==> src/rtl/sm_acc_requant.sv <==
// sm_acc_requant: sign-magnitude dot-product accumulator with rounded, saturating 8-bit requantization
module sm_acc_requant #(
  parameter int ACC_W = 24
) (
  input  logic       clk,
  input  logic       rst_n,
  input  logic       in_valid,
  output logic       in_ready,
  input  logic [15:0] in_data,
  input  logic       in_last,
  input  logic [3:0] shift,
  output logic       out_valid,
  input  logic       out_ready,
  output logic [7:0] out_data,
  output logic       out_sat
);
  typedef enum logic [1:0] {ACC, CALC, OUT} state_t;
  localparam logic signed [ACC_W:0] SUM_MAX = {2'b00, {(ACC_W-1){1'b1}}};
  localparam logic signed [ACC_W:0] SUM_MIN = -SUM_MAX;
  state_t state_q, state_d;
  logic signed [ACC_W-1:0] acc_q, acc_d, p;
  logic signed [ACC_W:0] sum;
  logic [ACC_W-1:0] pm, mag, rnd, m;
  logic [6:0] m7;
  logic [7:0] out_data_q, out_data_d;
  logic [3:0] shift_q, shift_d;
  logic ovf_q, ovf_d, out_sat_q, out_sat_d;
  logic take, done, sat_hi, sat_lo, clip;
  logic unused_bit;
  assign unused_bit = in_data[14];
  // state register
  always_ff @(posedge clk)
    state_q <= !rst_n ? ACC : state_d;
  // next-state: a group ends on its accepted last beat, results leave on handshake
  always_comb
    state_d = (state_q == ACC && take && in_last) ? CALC :
              (state_q == CALC) ? OUT :
              (state_q == OUT && out_ready) ? ACC : state_q;
  // handshake and result outputs
  always_comb begin
    in_ready  = state_q == ACC;
    out_valid = state_q == OUT;
    out_data  = out_data_q;
    out_sat   = out_sat_q;
  end
  // saturating accumulate and requantize arithmetic
  always_comb begin
    take   = in_valid && state_q == ACC;
    done   = state_q == OUT && out_ready;
    pm     = {{(ACC_W-14){1'b0}}, in_data[13:0]};
    p      = in_data[15] ? -pm : pm;
    sum    = {acc_q[ACC_W-1], acc_q} + {p[ACC_W-1], p};
    sat_hi = sum > SUM_MAX;
    sat_lo = sum < SUM_MIN;
    mag    = acc_q[ACC_W-1] ? -acc_q : acc_q;
    rnd    = shift_q == 4'd0 ? '0 : ACC_W'(1) << (shift_q - 4'd1);
    m      = (mag + rnd) >> shift_q;
    clip   = m > ACC_W'(127);
    m7     = clip ? 7'h7f : m[6:0];
    acc_d  = done ? '0 :
             !take ? acc_q :
             sat_hi ? SUM_MAX[ACC_W-1:0] :
             sat_lo ? SUM_MIN[ACC_W-1:0] : sum[ACC_W-1:0];
    ovf_d      = done ? 1'b0 : take ? (ovf_q | sat_hi | sat_lo) : ovf_q;
    shift_d    = (take && in_last) ? shift : shift_q;
    out_data_d = state_q == CALC ? {acc_q[ACC_W-1] && m7 != 7'd0, m7} : out_data_q;
    out_sat_d  = state_q == CALC ? (clip | ovf_q) : out_sat_q;
  end
  // datapath registers
  always_ff @(posedge clk) begin
    if (!rst_n) begin
      acc_q      <= '0;
      ovf_q      <= 1'b0;
      shift_q    <= '0;
      out_data_q <= '0;
      out_sat_q  <= 1'b0;
    end else begin
      acc_q      <= acc_d;
      ovf_q      <= ovf_d;
      shift_q    <= shift_d;
      out_data_q <= out_data_d;
      out_sat_q  <= out_sat_d;
    end
  end
endmodule

==> config.mk <==
export PLATFORM = asap7
export DESIGN_NAME = sm_acc_requant
export DESIGN_NICKNAME = d
export VERILOG_FILES = /design/src/rtl/sm_acc_requant.sv
export SDC_FILE = /design/constraint.sdc
export NUM_CORES = 1
export LEC_CHECK = 0
export BUFFER_PORTS_ARGS = -buffer_cell BUFx4_ASAP7_75t_R
export CORE_ASPECT_RATIO = 0.75
export CORE_MARGIN = 1
export CORE_UTILIZATION = 50
export CORNER = WC
export DETAILED_ROUTE_END_ITERATION = 16
export PLACE_DENSITY_LB_ADDON = 0.15
export SLEW_MARGIN = 20
export SYNTH_ARGS = -nofsm -noshare
export SYNTH_HDL_FRONTEND = slang
export SYNTH_SLANG_ARGS = --single-unit
==> constraint.sdc <==
# times in ps, capacitances in fF
create_clock -name clk -period 1970 [get_ports clk]
set_input_delay 394 -clock clk [delete_from_list [all_inputs] [get_ports clk]]
set_output_delay 394 -clock clk [all_outputs]
set_load 0.5 [all_outputs]
==> impl_metrics.json, run 1 <==
{
  "hold-path-cell-count": 1,
  "dp.cells": 988,
  "max-cap-violations": 0,
  "multi_input_area_um2": 88.8,
  "ant_nets": 0,
  "synth_nets": 983,
  "drtPass1Iterations": 4,
  "regArea_um2": 11.7,
  "place.gp.congestion": 0.594,
  "grt_remaining_overflow": 0,
  "arrival_ps": 1685,
  "start_util": 0.510,
  "cts-resized-gates": 0,
  "p_switching_w": 0.0000725,
  "relSlewSlack": 0.317,
  "vias_per_cell": 8.77,
  "synthArstFlopShare": 0,
  "swShare": 0.429,
  "yosys_register_bits": 40,
  "setup_viol": 0,
  "clk_pin_slew_ps": 42,
  "synth_cell_type_count": 43,
  "ios": 36,
  "dpl.hpwl_mm": 1.93,
  "synth.avg_cell_area_um2": 0.116,
  "cts-root-buf": "BUFx4",
  "fillers": 1226,
  "drcViolationCount": 0,
  "max_slew.worst_pin.slew_ps": 219,
  "p_comb_frac": 0.703,
  "clkSinkCount": 40,
  "clk_latency_ps": 85,
  "layout.nets": 931,
  "netlist_area_um2": 111,
  "wl_m2_mm": 1.16,
  "yosysSeqAreaShare": 0.105,
  "final_cell_area_um2": 111,
  "die_x_um": 19.2,
  "hold_path.class": "reg -> reg",
  "htreeDepth": 2,
  "areaGrowthSynthToFinish_pct": 0.592,
  "power_leakage_nw": 1260,
  "ys_warn_count": 1,
  "cp-start-kind": "input pin",
  "core-area_um2": 217,
  "wl_m3_mm": 1.07,
  "final_cells": 996,
  "p_int_w": 0.0000953,
  "wire_per_inst_um": 2.48,
  "ff2ff_path_depth": 21,
  "required_ps": 2048,
  "die_h_um": 14.9,
  "final_util": 0.513,
  "postCtsSetupRepairBufs": 0,
  "vdd_drop_max_v": 0.000480,
  "fmax_mhz": 622,
  "rsz0062_at_grt": "no",
  "antennaDiodeCount": 0,
  "postCtsHoldBufs": 0,
  "finalCriticalPeriod_ps": 1607,
  "routed_wirelength_mm": 2.47,
  "min_period_over_period": 0.816,
  "pwr-share-clk": 0.114,
  "crit_type": "in -> reg",
  "cts_buffer_depth": 2,
  "grt.total_usage": 0.101,
  "die-area_um2": 286,
  "p_seq_frac": 0.183,
  "grt_pass1_wl_mm": 3.81,
  "drive_gt1_frac": 0.405,
  "dr.max_layer_used": "M5",
  "setup-tns-final_ps": 0,
  "cts_buffers": 5,
  "skew_ps": 7.30,
  "power.density_nw_per_um2": 1520,
  "cts_tree": "done",
  "hold_viol": 0,
  "cp_max_fo": 24,
  "outcome": "complete, no violations",
  "m4_length_um": 217,
  "num_rows": 47,
  "place_area_um2": 110,
  "grt_max_degree": 30,
  "synth_cells": 953,
  "synthFlopType": "DFFHQNx1",
  "drtIter0Drc": 242,
  "grt_pass1_vias": 7336,
  "port_buffers": 34,
  "cp-end-kind": "flop",
  "via_count": 8739,
  "slew_violations": 0
}
## cell families (layout without fill, tap and decap cells)
kind of cell               Yosys count  count (layout)  synth area share
buffers and inverters              162             111            0.0937
and+or+nand+nor                    341             341             0.296
xor gates and xnor gates            94              94             0.136
adders and majority gates           19              19            0.0258
AOI/OAI and AO/OA                  297             297             0.344
DFF                                 40              40             0.105
## metrics by stage
stage	total power [W]	setup slack (ps)	hold WS (ps)
floorplan	0.000141	348	91.1
global placement	0.000150	283	95.5
detailed placement	0.000150	276	95.2
CTS	0.000169	365	96.5
global route	0.000175	317	101
finish	0.000169	363	96.3
## synth_stat cells, types with 3 or more instances
master     n  area, um^2
AND5x1    17        1.98
OR4x1     27        2.76
AO211x2   15        3.50
NOR2x1    29        2.54
XOR2x2    24        3.85
AO32x1    26        3.03
AND4x1    21        2.14
FAx1       5        1.02
DFFHQNx1  40        11.7
INVx1     61        2.67
OA21x2    36        3.67
NAND3x1   12        1.92
OR5x1      4       0.467
AND2x2    54        4.72
AO21x1    78        6.82
BUFx2     87        6.34
OA31x2     8        1.75
MAJx2     14        1.84
NAND2x1   60        5.25
BUFx3     11       0.962
AO22x1     3       0.394
AOI221x1  10        2.04
NOR3x1     5       0.802
AO221x1   13        1.90
AO31x2    10        2.33
OA211x2   44        5.13
AOI211x1  15        2.62
AOI22x1    3       0.437
XNOR2x2   69        11.1
OAI21x1   19        2.22
AND3x1    44        3.85
OR2x2     28        2.45
OR3x1     36        3.15
AOI21x1   13        1.52
## flip-flops by register name, summed over array words and instances, names as in the netlist
signal,cells
state_q,2
out_sat,1
shift_q,4
ovf_q,1
out_data,8
acc_q,24
## worst paths after layout
check / from / to / slack [ps]
worst max-delay path: in_data[15] / acc_q[14]$_SDFFE_PP0P_ / 363
worst min-delay path: ovf_q$_SDFFE_PP0P_ / ovf_q$_SDFFE_PP0P_ / 96
worst max register to register: acc_q[0]$_SDFFE_PP0P_ / acc_q[14]$_SDFFE_PP0P_ / 610
worst min register to register: ovf_q$_SDFFE_PP0P_ / ovf_q$_SDFFE_PP0P_ / 96
## layout make-up
class | instances | area share
Inverter | 61 | 0.0241
Timing Repair Buffer | 42 | 0.0364
Clock buffer | 8 | 0.0135
Tap cell | 94 | 0.0246
Multi-Input combinational cell | 751 | 0.796
Sequential cell | 40 | 0.105
## routing by layer
metal | vias up | GRT usage
M1 | 3358 | -
M2 | 4900 | 0.283
M3 | 454 | 0.178
M4 | 27 | 0.0227
M5 | 0 | 0.00670
M6 | 0 | 0
M7 | - | 0
## critical path, cell delays in order
cell and delay [ps]:
BUFx4 55, AND2x2 45, XNOR2x2 58, FAx1 63
FAx1 64, MAJx2 61, MAJx2 48, MAJx2 49
OA211x2 58, OA211x2 61, OA21x2 55, OA21x2 43
AO21x1 33, OR4x1 58, AO21x1 36, OAI21x1 18
FAx1 180, OR2x2 123, NAND2x1 34, INVx1 56
OAI21x1 27, OA211x2 60
## layout by cell type, fill, tap and decap left out, drive strengths merged, types with 15 or more instances in the layout
cell type  netlist  final
XOR2            24     24
OA211           44     44
OR4             27     27
BUF            101     50
NOR2            29     29
XNOR2           70     70
AND4            23     23
AND3            45     45
AO211           15     15
OR2             28     28
OR3             36     36
AND2            54     54
NAND2           60     60
OAI21           19     19
INV             61     61
DFFHQN          40     40
OA21            36     36
AND5            18     18
AO21            78     78
AOI211          15     15
AO32            26     26
## power by group through the flow
| stage | clock, W | sequential [W] | combinational, W |
|---|---|---|---|
| 2_1_floorplan | 0 | 0.0000260 | 0.000115 |
| 6_report | 0.0000193 | 0.0000309 | 0.000119 |
| 3_3_place_gp | 0 | 0.0000317 | 0.000118 |
| 5_1_grt | 0.0000200 | 0.0000314 | 0.000124 |
| 4_1_cts | 0.0000193 | 0.0000309 | 0.000118 |
| 3_5_place_dp | 0 | 0.0000317 | 0.000118 |
No activity file was read; power rests on OpenSTA's default activity.
==> run 2: changes to the inputs <==
--- a/config.mk
+++ b/config.mk
@@ -5,6 +5,7 @@
 export SDC_FILE = /design/constraint.sdc
 export NUM_CORES = 1
 export LEC_CHECK = 0
+export ABC_AREA = 1
 export BUFFER_PORTS_ARGS = -buffer_cell BUFx4_ASAP7_75t_R
 export CORE_ASPECT_RATIO = 0.75
 export CORE_MARGIN = 1
==> constraint.sdc (replaced) <==
# times in ps, capacitances in fF
create_clock -name clk -period 1630 [get_ports clk]
set_input_delay 326 -clock clk [delete_from_list [all_inputs] [get_ports clk]]
set_output_delay 326 -clock clk [all_outputs]
set_load 0.5 [all_outputs]
==> run 2 against run 1 <==
  * Worst hold slack lost 11 ps
  * Utilization grew 1.4 points
  * Clock-buffer cell count shrank 1
  * Critical endpoint is now acc_q[8]$_SDFFE_PP0P_
  * First-iteration DRC count shrank 27%
  * Combinational power grew to 2.6 times the previous value
  * Routed wire length shrank 12%
  * Clock power shrank 25%
  * Sequential share of layout area shrank 0.75 points
  * Synthesized area grew 4.5%
==> impl_metrics.json, run 2 <==
{
  "setup_viol": 0,
  "skew_ps": 6.07,
  "worstHoldStart": "ovf_q$_SDFFE_PP0P_",
  "place.gp.congestion": 0.575,
  "grt_pass1_vias": 7674,
  "layout_commonest_cell": "NAND2x1",
  "dpl.hpwl_mm": 1.88,
  "ff2ff_path_depth": 23,
  "drtPass1Iterations": 5,
  "clk_pin_slew_ps": 36,
  "ys_warn_count": 1,
  "die_x_um": 19.6,
  "yosys_register_bits": 40,
  "post-place-ws_ps": 154,
  "yosysSeqAreaShare": 0.101,
  "antennaDiodeCount": 0,
  "yosysTopAreaCellShare": 0.138,
  "slew_violations": 0,
  "min_period_over_period": 0.858,
  "cts-root-buf": "BUFx4",
  "synth.avg_cell_area_um2": 0.105,
  "power_leakage_nw": 1310,
  "p_seq_frac": 0.133,
  "wire_per_inst_um": 1.81,
  "core-area_um2": 227,
  "crit_type": "in -> reg",
  "postCtsHoldBufs": 0,
  "regToRegStartpoint": "acc_q[0]$_SDFFE_PP0P_",
  "die-area_um2": 297,
  "cts_tree": "done",
  "cts_buffer_depth": 2,
  "grt_pass1_wl_mm": 3.62,
  "cp-start-kind": "input pin",
  "hold-path-cell-count": 1,
  "max-cap-violations": 0,
  "p_comb_frac": 0.829,
  "worstReg2RegEnd": "acc_q[10]$_SDFFE_PP0P_",
  "clkSinkCount": 40,
  "rsz0062_at_grt": "no",
  "cts_buffers": 5,
  "swShare": 0.549,
  "cp_max_fo": 16,
  "setup_ws_ps": 231,
  "synthArstFlopShare": 0,
  "synth_nets": 1136,
  "drtIter0Drc": 177,
  "start_util": 0.511,
  "arrival_ps": 1458,
  "ant_nets": 0,
  "grt_max_degree": 27,
  "port_buffers": 34,
  "layout.nets": 1135,
  "hold_path.class": "reg -> reg",
  "finalCriticalPeriod_ps": 1399,
  "netlist_area_um2": 116,
  "min_to": "ovf_q$_SDFFE_PP0P_",
  "cts-resized-gates": 0,
  "regMostFlops": "acc_q",
  "p_switching_w": 0.000206,
  "via_count": 8468,
  "ios": 36,
  "yosysMostFrequentCell": "NAND2x1",
  "grt.total_usage": 0.0921,
  "largest_register_ffs": 24,
  "synth_cell_type_count": 40,
  "drive_gt1_frac": 0.203,
  "postCtsSetupRepairBufs": 0,
  "synth_common_cells": "NAND2x1 (165), INVx1 (157), AOI21x1 (137), OAI21x1 (111), NOR2x1 (106)",
  "yosysTopAreaCell": "AOI21x1",
  "yosys-top-cells-area": "AOI21x1 (14%), NAND2x1 (12%), OAI21x1 (11%)",
  "pwr-share-clk": 0.039,
  "p_int_w": 0.000168,
  "outcome": "complete, no violations",
  "max_slew.worst_pin.slew_ps": 216,
  "routed_wirelength_mm": 2.17,
  "drcViolationCount": 0,
  "htreeDepth": 2,
  "vias_per_cell": 7.04,
  "num_rows": 48,
  "clk_latency_ps": 86,
  "die_h_um": 15.2,
  "final_cell_mix": "NAND2x1 (165), INVx1 (155), AOI21x1 (137), OAI21x1 (111), NOR2x1 (106)",
  "final_util": 0.528,
  "reg2reg_slack_ps": 434,
  "power.density_nw_per_um2": 3140,
  "areaGrowthSynthToFinish_pct": 3.30,
  "synth_cells": 1106,
  "hold_viol": 0,
  "required_ps": 1689,
  "cp-end-kind": "flop",
  "fillers": 1333,
  "vdd_drop_max_v": 0.000760,
  "setup-tns-final_ps": 0,
  "relSlewSlack": 0.324,
  "fmax_mhz": 715,
  "synthFlopType": "DFFHQNx1",
  "grt_remaining_overflow": 0
}
## run 2: cell count changes after synthesis, sizes merged, moves of 27 or more
cell,before,now
AOI21,13,137
NAND2,60,169
INV,61,160
OAI21,19,111
NOR2,29,110
XNOR2,70,9
BUF,101,50
OA211,44,5
OR3,36,2
OR4,27,0
## run 2: worst max-delay path by stage
stage / to / slack, ps / cells after the start / from
after floorplan: acc_q[11]$_SDFFE_PP0P_ / 341 / 26 / in_data[15]
after global placement: acc_q[4]$_SDFFE_PP0P_ / 160 / 25 / in_data[0]
after detailed placement: acc_q[2]$_SDFFE_PP0P_ / 154 / 25 / in_data[0]
after CTS: acc_q[2]$_SDFFE_PP0P_ / 246 / 25 / in_data[0]
after global routing: acc_q[9]$_SDFFE_PP0P_ / 188 / 25 / in_data[0]
final: acc_q[8]$_SDFFE_PP0P_ / 231 / 25 / in_data[0]
## run 2: cells by family after synthesis
| family | count (synthesis) | share of synthesized area |
|---|---|---|
| adder cells (fa/ha/maj) | 9 | 0.0133 |
| AND/OR/NAND/NOR | 431 | 0.360 |
| buffers and inverters | 210 | 0.0952 |
| AO/OA/AOI/OAI | 358 | 0.350 |
| XOR/XNOR | 58 | 0.0804 |
| flip-flops | 40 | 0.101 |
## run 2: area by class of cell
| cell class | count | area (um^2) | share of cell area |
|---|---|---|---|
| Inverter | 160 | 7.07 | 0.0591 |
| Timing Repair Buffer | 42 | 4.13 | 0.0345 |
| Sequential cell | 40 | 11.7 | 0.0976 |
| Clock inverter | 1 | 0.0729 | 0.000609 |
| Clock buffer | 7 | 0.744 | 0.00622 |
| Multi-Input combinational cell | 856 | 93.1 | 0.779 |
| Tap cell | 96 | 2.80 | 0.0234 |
## run 2: worst max-delay path, stage by stage
cell and delay (ps):
BUFx4 44, NOR2x2 25, NAND2x2 25, NOR2x2 22, NAND2x1 22, OAI21x1 59
AND2x4 53, INVx2 16, NOR2x2 58, INVx1 54, NAND2x1 38, OAI21x1 30
AO21x1 47, AOI21x1 32, OAI21x1 27, AOI21x1 28, INVx1 24, AO32x1 53
FAx1 146, INVx1 79, OAI21x1 50, AOI21x1 59, BUFx3 79, NAND2x1 26
AOI21x1 20
## run 2: metrics by stage
stage / cells / instance area [um^2] / power (W) / hold WS (ps)
3_5_place_dp: 1192 / 119 / 0.000360 / 83.0
5_1_grt: 1202 / 120 / 0.000394 / 85.5
4_1_cts: 1200 / 119 / 0.000374 / 83.1
2_1_floorplan: 1106 / 116 / 0.000335 / 75.7
6_report: 1202 / 120 / 0.000375 / 85.2
3_3_place_gp: 1192 / 119 / 0.000359 / 82.2
## run 2: power groups by stage
| stage | Clock (W) | Sequential [W] | Combinational [W] |
|---|---|---|---|
| 3_5_place_dp | 0 | 0.0000507 | 0.000309 |
| 3_3_place_gp | 0 | 0.0000506 | 0.000308 |
| 4_1_cts | 0.0000148 | 0.0000496 | 0.000310 |
| 5_1_grt | 0.0000155 | 0.0000506 | 0.000328 |
| 2_1_floorplan | 0 | 0.0000413 | 0.000294 |
| 6_report | 0.0000145 | 0.0000498 | 0.000311 |
## run 2: metal layers
metal | up-vias | wire (um) | GRT usage
M1 | 3582 | - | -
M2 | 4575 | 1040 | 0.248
M3 | 290 | 991 | 0.171
M4 | 21 | 123 | 0.0134
M5 | 0 | 22 | 0.0119
M6 | 0 | 0 | 0
M7 | - | 0 | 0
==> run 3: changes to the inputs <==
--- a/config.mk
+++ b/config.mk
@@ -6,8 +6,7 @@
 export NUM_CORES = 1
 export LEC_CHECK = 0
 export ABC_AREA = 1
-export BUFFER_PORTS_ARGS = -buffer_cell BUFx4_ASAP7_75t_R
-export CORE_ASPECT_RATIO = 0.75
+export BUFFER_PORTS_ARGS = -buffer_cell BUFx2_ASAP7_75t_R
 export CORE_MARGIN = 1
 export CORE_UTILIZATION = 50
 export CORNER = WC
==> run 3 against run 2 <==
  * Worst hold slack got worse by 6.5 ps
  * Die area fell by 0.22%
  * Utilization fell by 0.68 points
==> impl_metrics.json, run 3 (synthesized netlist as in run 2, its figures left out) <==
{
  "outcome": "complete, no violations",
  "layout_commonest_cell": "NAND2x1",
  "grt_pass1_vias": 7742,
  "max-cap-violations": 0,
  "ff2ff_path_depth": 23,
  "num_rows": 56,
  "final_cell_area_um2": 119,
  "final_cells": 1220,
  "grt_pass1_wl_mm": 3.60,
  "htreeDepth": 2,
  "slew_violations": 0,
  "die_x_um": 17.2,
  "place_area_um2": 118,
  "routed_wirelength_mm": 2.14,
  "setup-tns-final_ps": 0,
  "cts_buffer_depth": 2,
  "die-area_um2": 296,
  "clk_latency_ps": 86,
  "cp-start-kind": "input pin",
  "crit_type": "in -> reg",
  "m4_length_um": 72,
  "cp_max_fo": 19,
  "die_h_um": 17.2,
  "postCtsSetupRepairBufs": 0,
  "power_leakage_nw": 1280,
  "grt_remaining_overflow": 0,
  "cts-root-buf": "BUFx4",
  "port_buffers": 34,
  "arrival_ps": 1431,
  "hold_path.class": "reg -> reg",
  "start_util": 0.505,
  "drtPass1Iterations": 3,
  "cts-resized-gates": 0,
  "hold_viol": 0,
  "place.gp.congestion": 0.545,
  "final_util": 0.521,
  "antennaDiodeCount": 0,
  "areaGrowthSynthToFinish_pct": 3.17,
  "use_m4": 0.0106,
  "cts_buffers": 5,
  "postCtsHoldBufs": 0,
  "drcViolationCount": 0,
  "dp.cells": 1208,
  "final_cell_mix": "NAND2x1 (165), INVx1 (155), AOI21x1 (137), OAI21x1 (111), NOR2x1 (106)",
  "wire_per_inst_um": 1.76,
  "via_count": 8344,
  "regMostFlops": "acc_q",
  "grt_max_degree": 26,
  "cts_tree": "done",
  "top_usage_layer": "M2",
  "finalCriticalPeriod_ps": 1370,
  "grt_use_m2": 0.215,
  "min_period_over_period": 0.840,
  "fillers": 1348,
  "clk_pin_slew_ps": 43,
  "ant_nets": 0,
  "cp-end-kind": "flop",
  "skew_ps": 7.18,
  "wl_m2_um": 929,
  "m3_usage": 0.193,
  "vdd_drop_max_v": 0.000771,
  "core-area_um2": 229,
  "p_total_w": 0.000373,
  "layout.nets": 1137,
  "hold-path-cell-count": 1,
  "required_ps": 1692,
  "wl_m3_mm": 1.12,
  "max_slew.worst_pin.slew_ps": 211,
  "dpl.hpwl_mm": 1.85,
  "clkSinkCount": 40,
  "drive_gt1_frac": 0.204,
  "fmax_mhz": 730,
  "drtIter0Drc": 99,
  "vias_per_cell": 6.84,
  "rsz0062_at_grt": "no",
  "setup_viol": 0,
  "largest_register_ffs": 24,
  "relSlewSlack": 0.340,
  "ios": 36,
  "power.density_nw_per_um2": 3120,
  "grt.total_usage": 0.0898
}
[run 3: cell types whose count changed in the layout (fill, tap and decap cells not counted), sizes merged]
cell,previous run,this run
BUF,49,50
INV,161,162
[run 3: layer usage]
metal	share of wire	vias up
M7	0	-
M3	0.52	171
M4	0.034	19
M6	0	0
M1	-	3583
M5	0.0098	0
M2	0.43	4571
[run 3: worst paths after layout]
check	startpoint	end	slack [ps]
worst min-delay path	ovf_q$_SDFFE_PP0P_	ovf_q$_SDFFE_PP0P_	79
worst max register to register	acc_q[0]$_SDFFE_PP0P_	acc_q[2]$_SDFFE_PP0P_	463
worst min register to register	ovf_q$_SDFFE_PP0P_	ovf_q$_SDFFE_PP0P_	79
worst max-delay path	in_data[0]	acc_q[2]$_SDFFE_PP0P_	260
[run 3: layout make-up]
type	instances	area [um^2]	area share
Clock buffer	6	0.627	0.00525
Clock inverter	2	0.175	0.00146
Inverter	160	7.07	0.0592
Multi-Input combinational cell	856	93.1	0.780
Sequential cell	40	11.7	0.0977
Tap cell	112	3.27	0.0273
Timing Repair Buffer	44	3.53	0.0295
[run 3: stage by stage]
step	hold WS, ps	setup WS, ps
after floorplan	75.7	341
after global placement	79.4	172
after detailed placement	80.9	165
after CTS	81.1	256
after global routing	81.6	210
final	78.7	260
[run 3: report_power, final]
part / internal [W] / leakage (nW) / switching, W
Clock: 0.00000575 / 13.0 / 0.00000884
Sequential: 0.0000349 / 109 / 0.0000139
Combinational: 0.000126 / 1160 / 0.000182
Total: 0.000167 / 1280 / 0.000205
[run 3: worst max-delay path, cell delays in order]
cell	delay (ps)
BUFx2	38
NOR2x2	30
NAND2x2	35
NOR2x2	25
NAND2x1	30
OAI21x1	47
AND2x4	54
INVx2	17
NOR2x2	51
XOR2x2	73
INVx2	21
OAI21x1	22
AO21x1	47
AOI21x1	30
OAI21x1	26
AOI21x1	28
INVx1	23
AO32x1	52
FAx1	140
INVx1	78
OAI21x1	48
AOI21x1	23
BUFx2	98
NAND2x1	33
AOI21x1	23
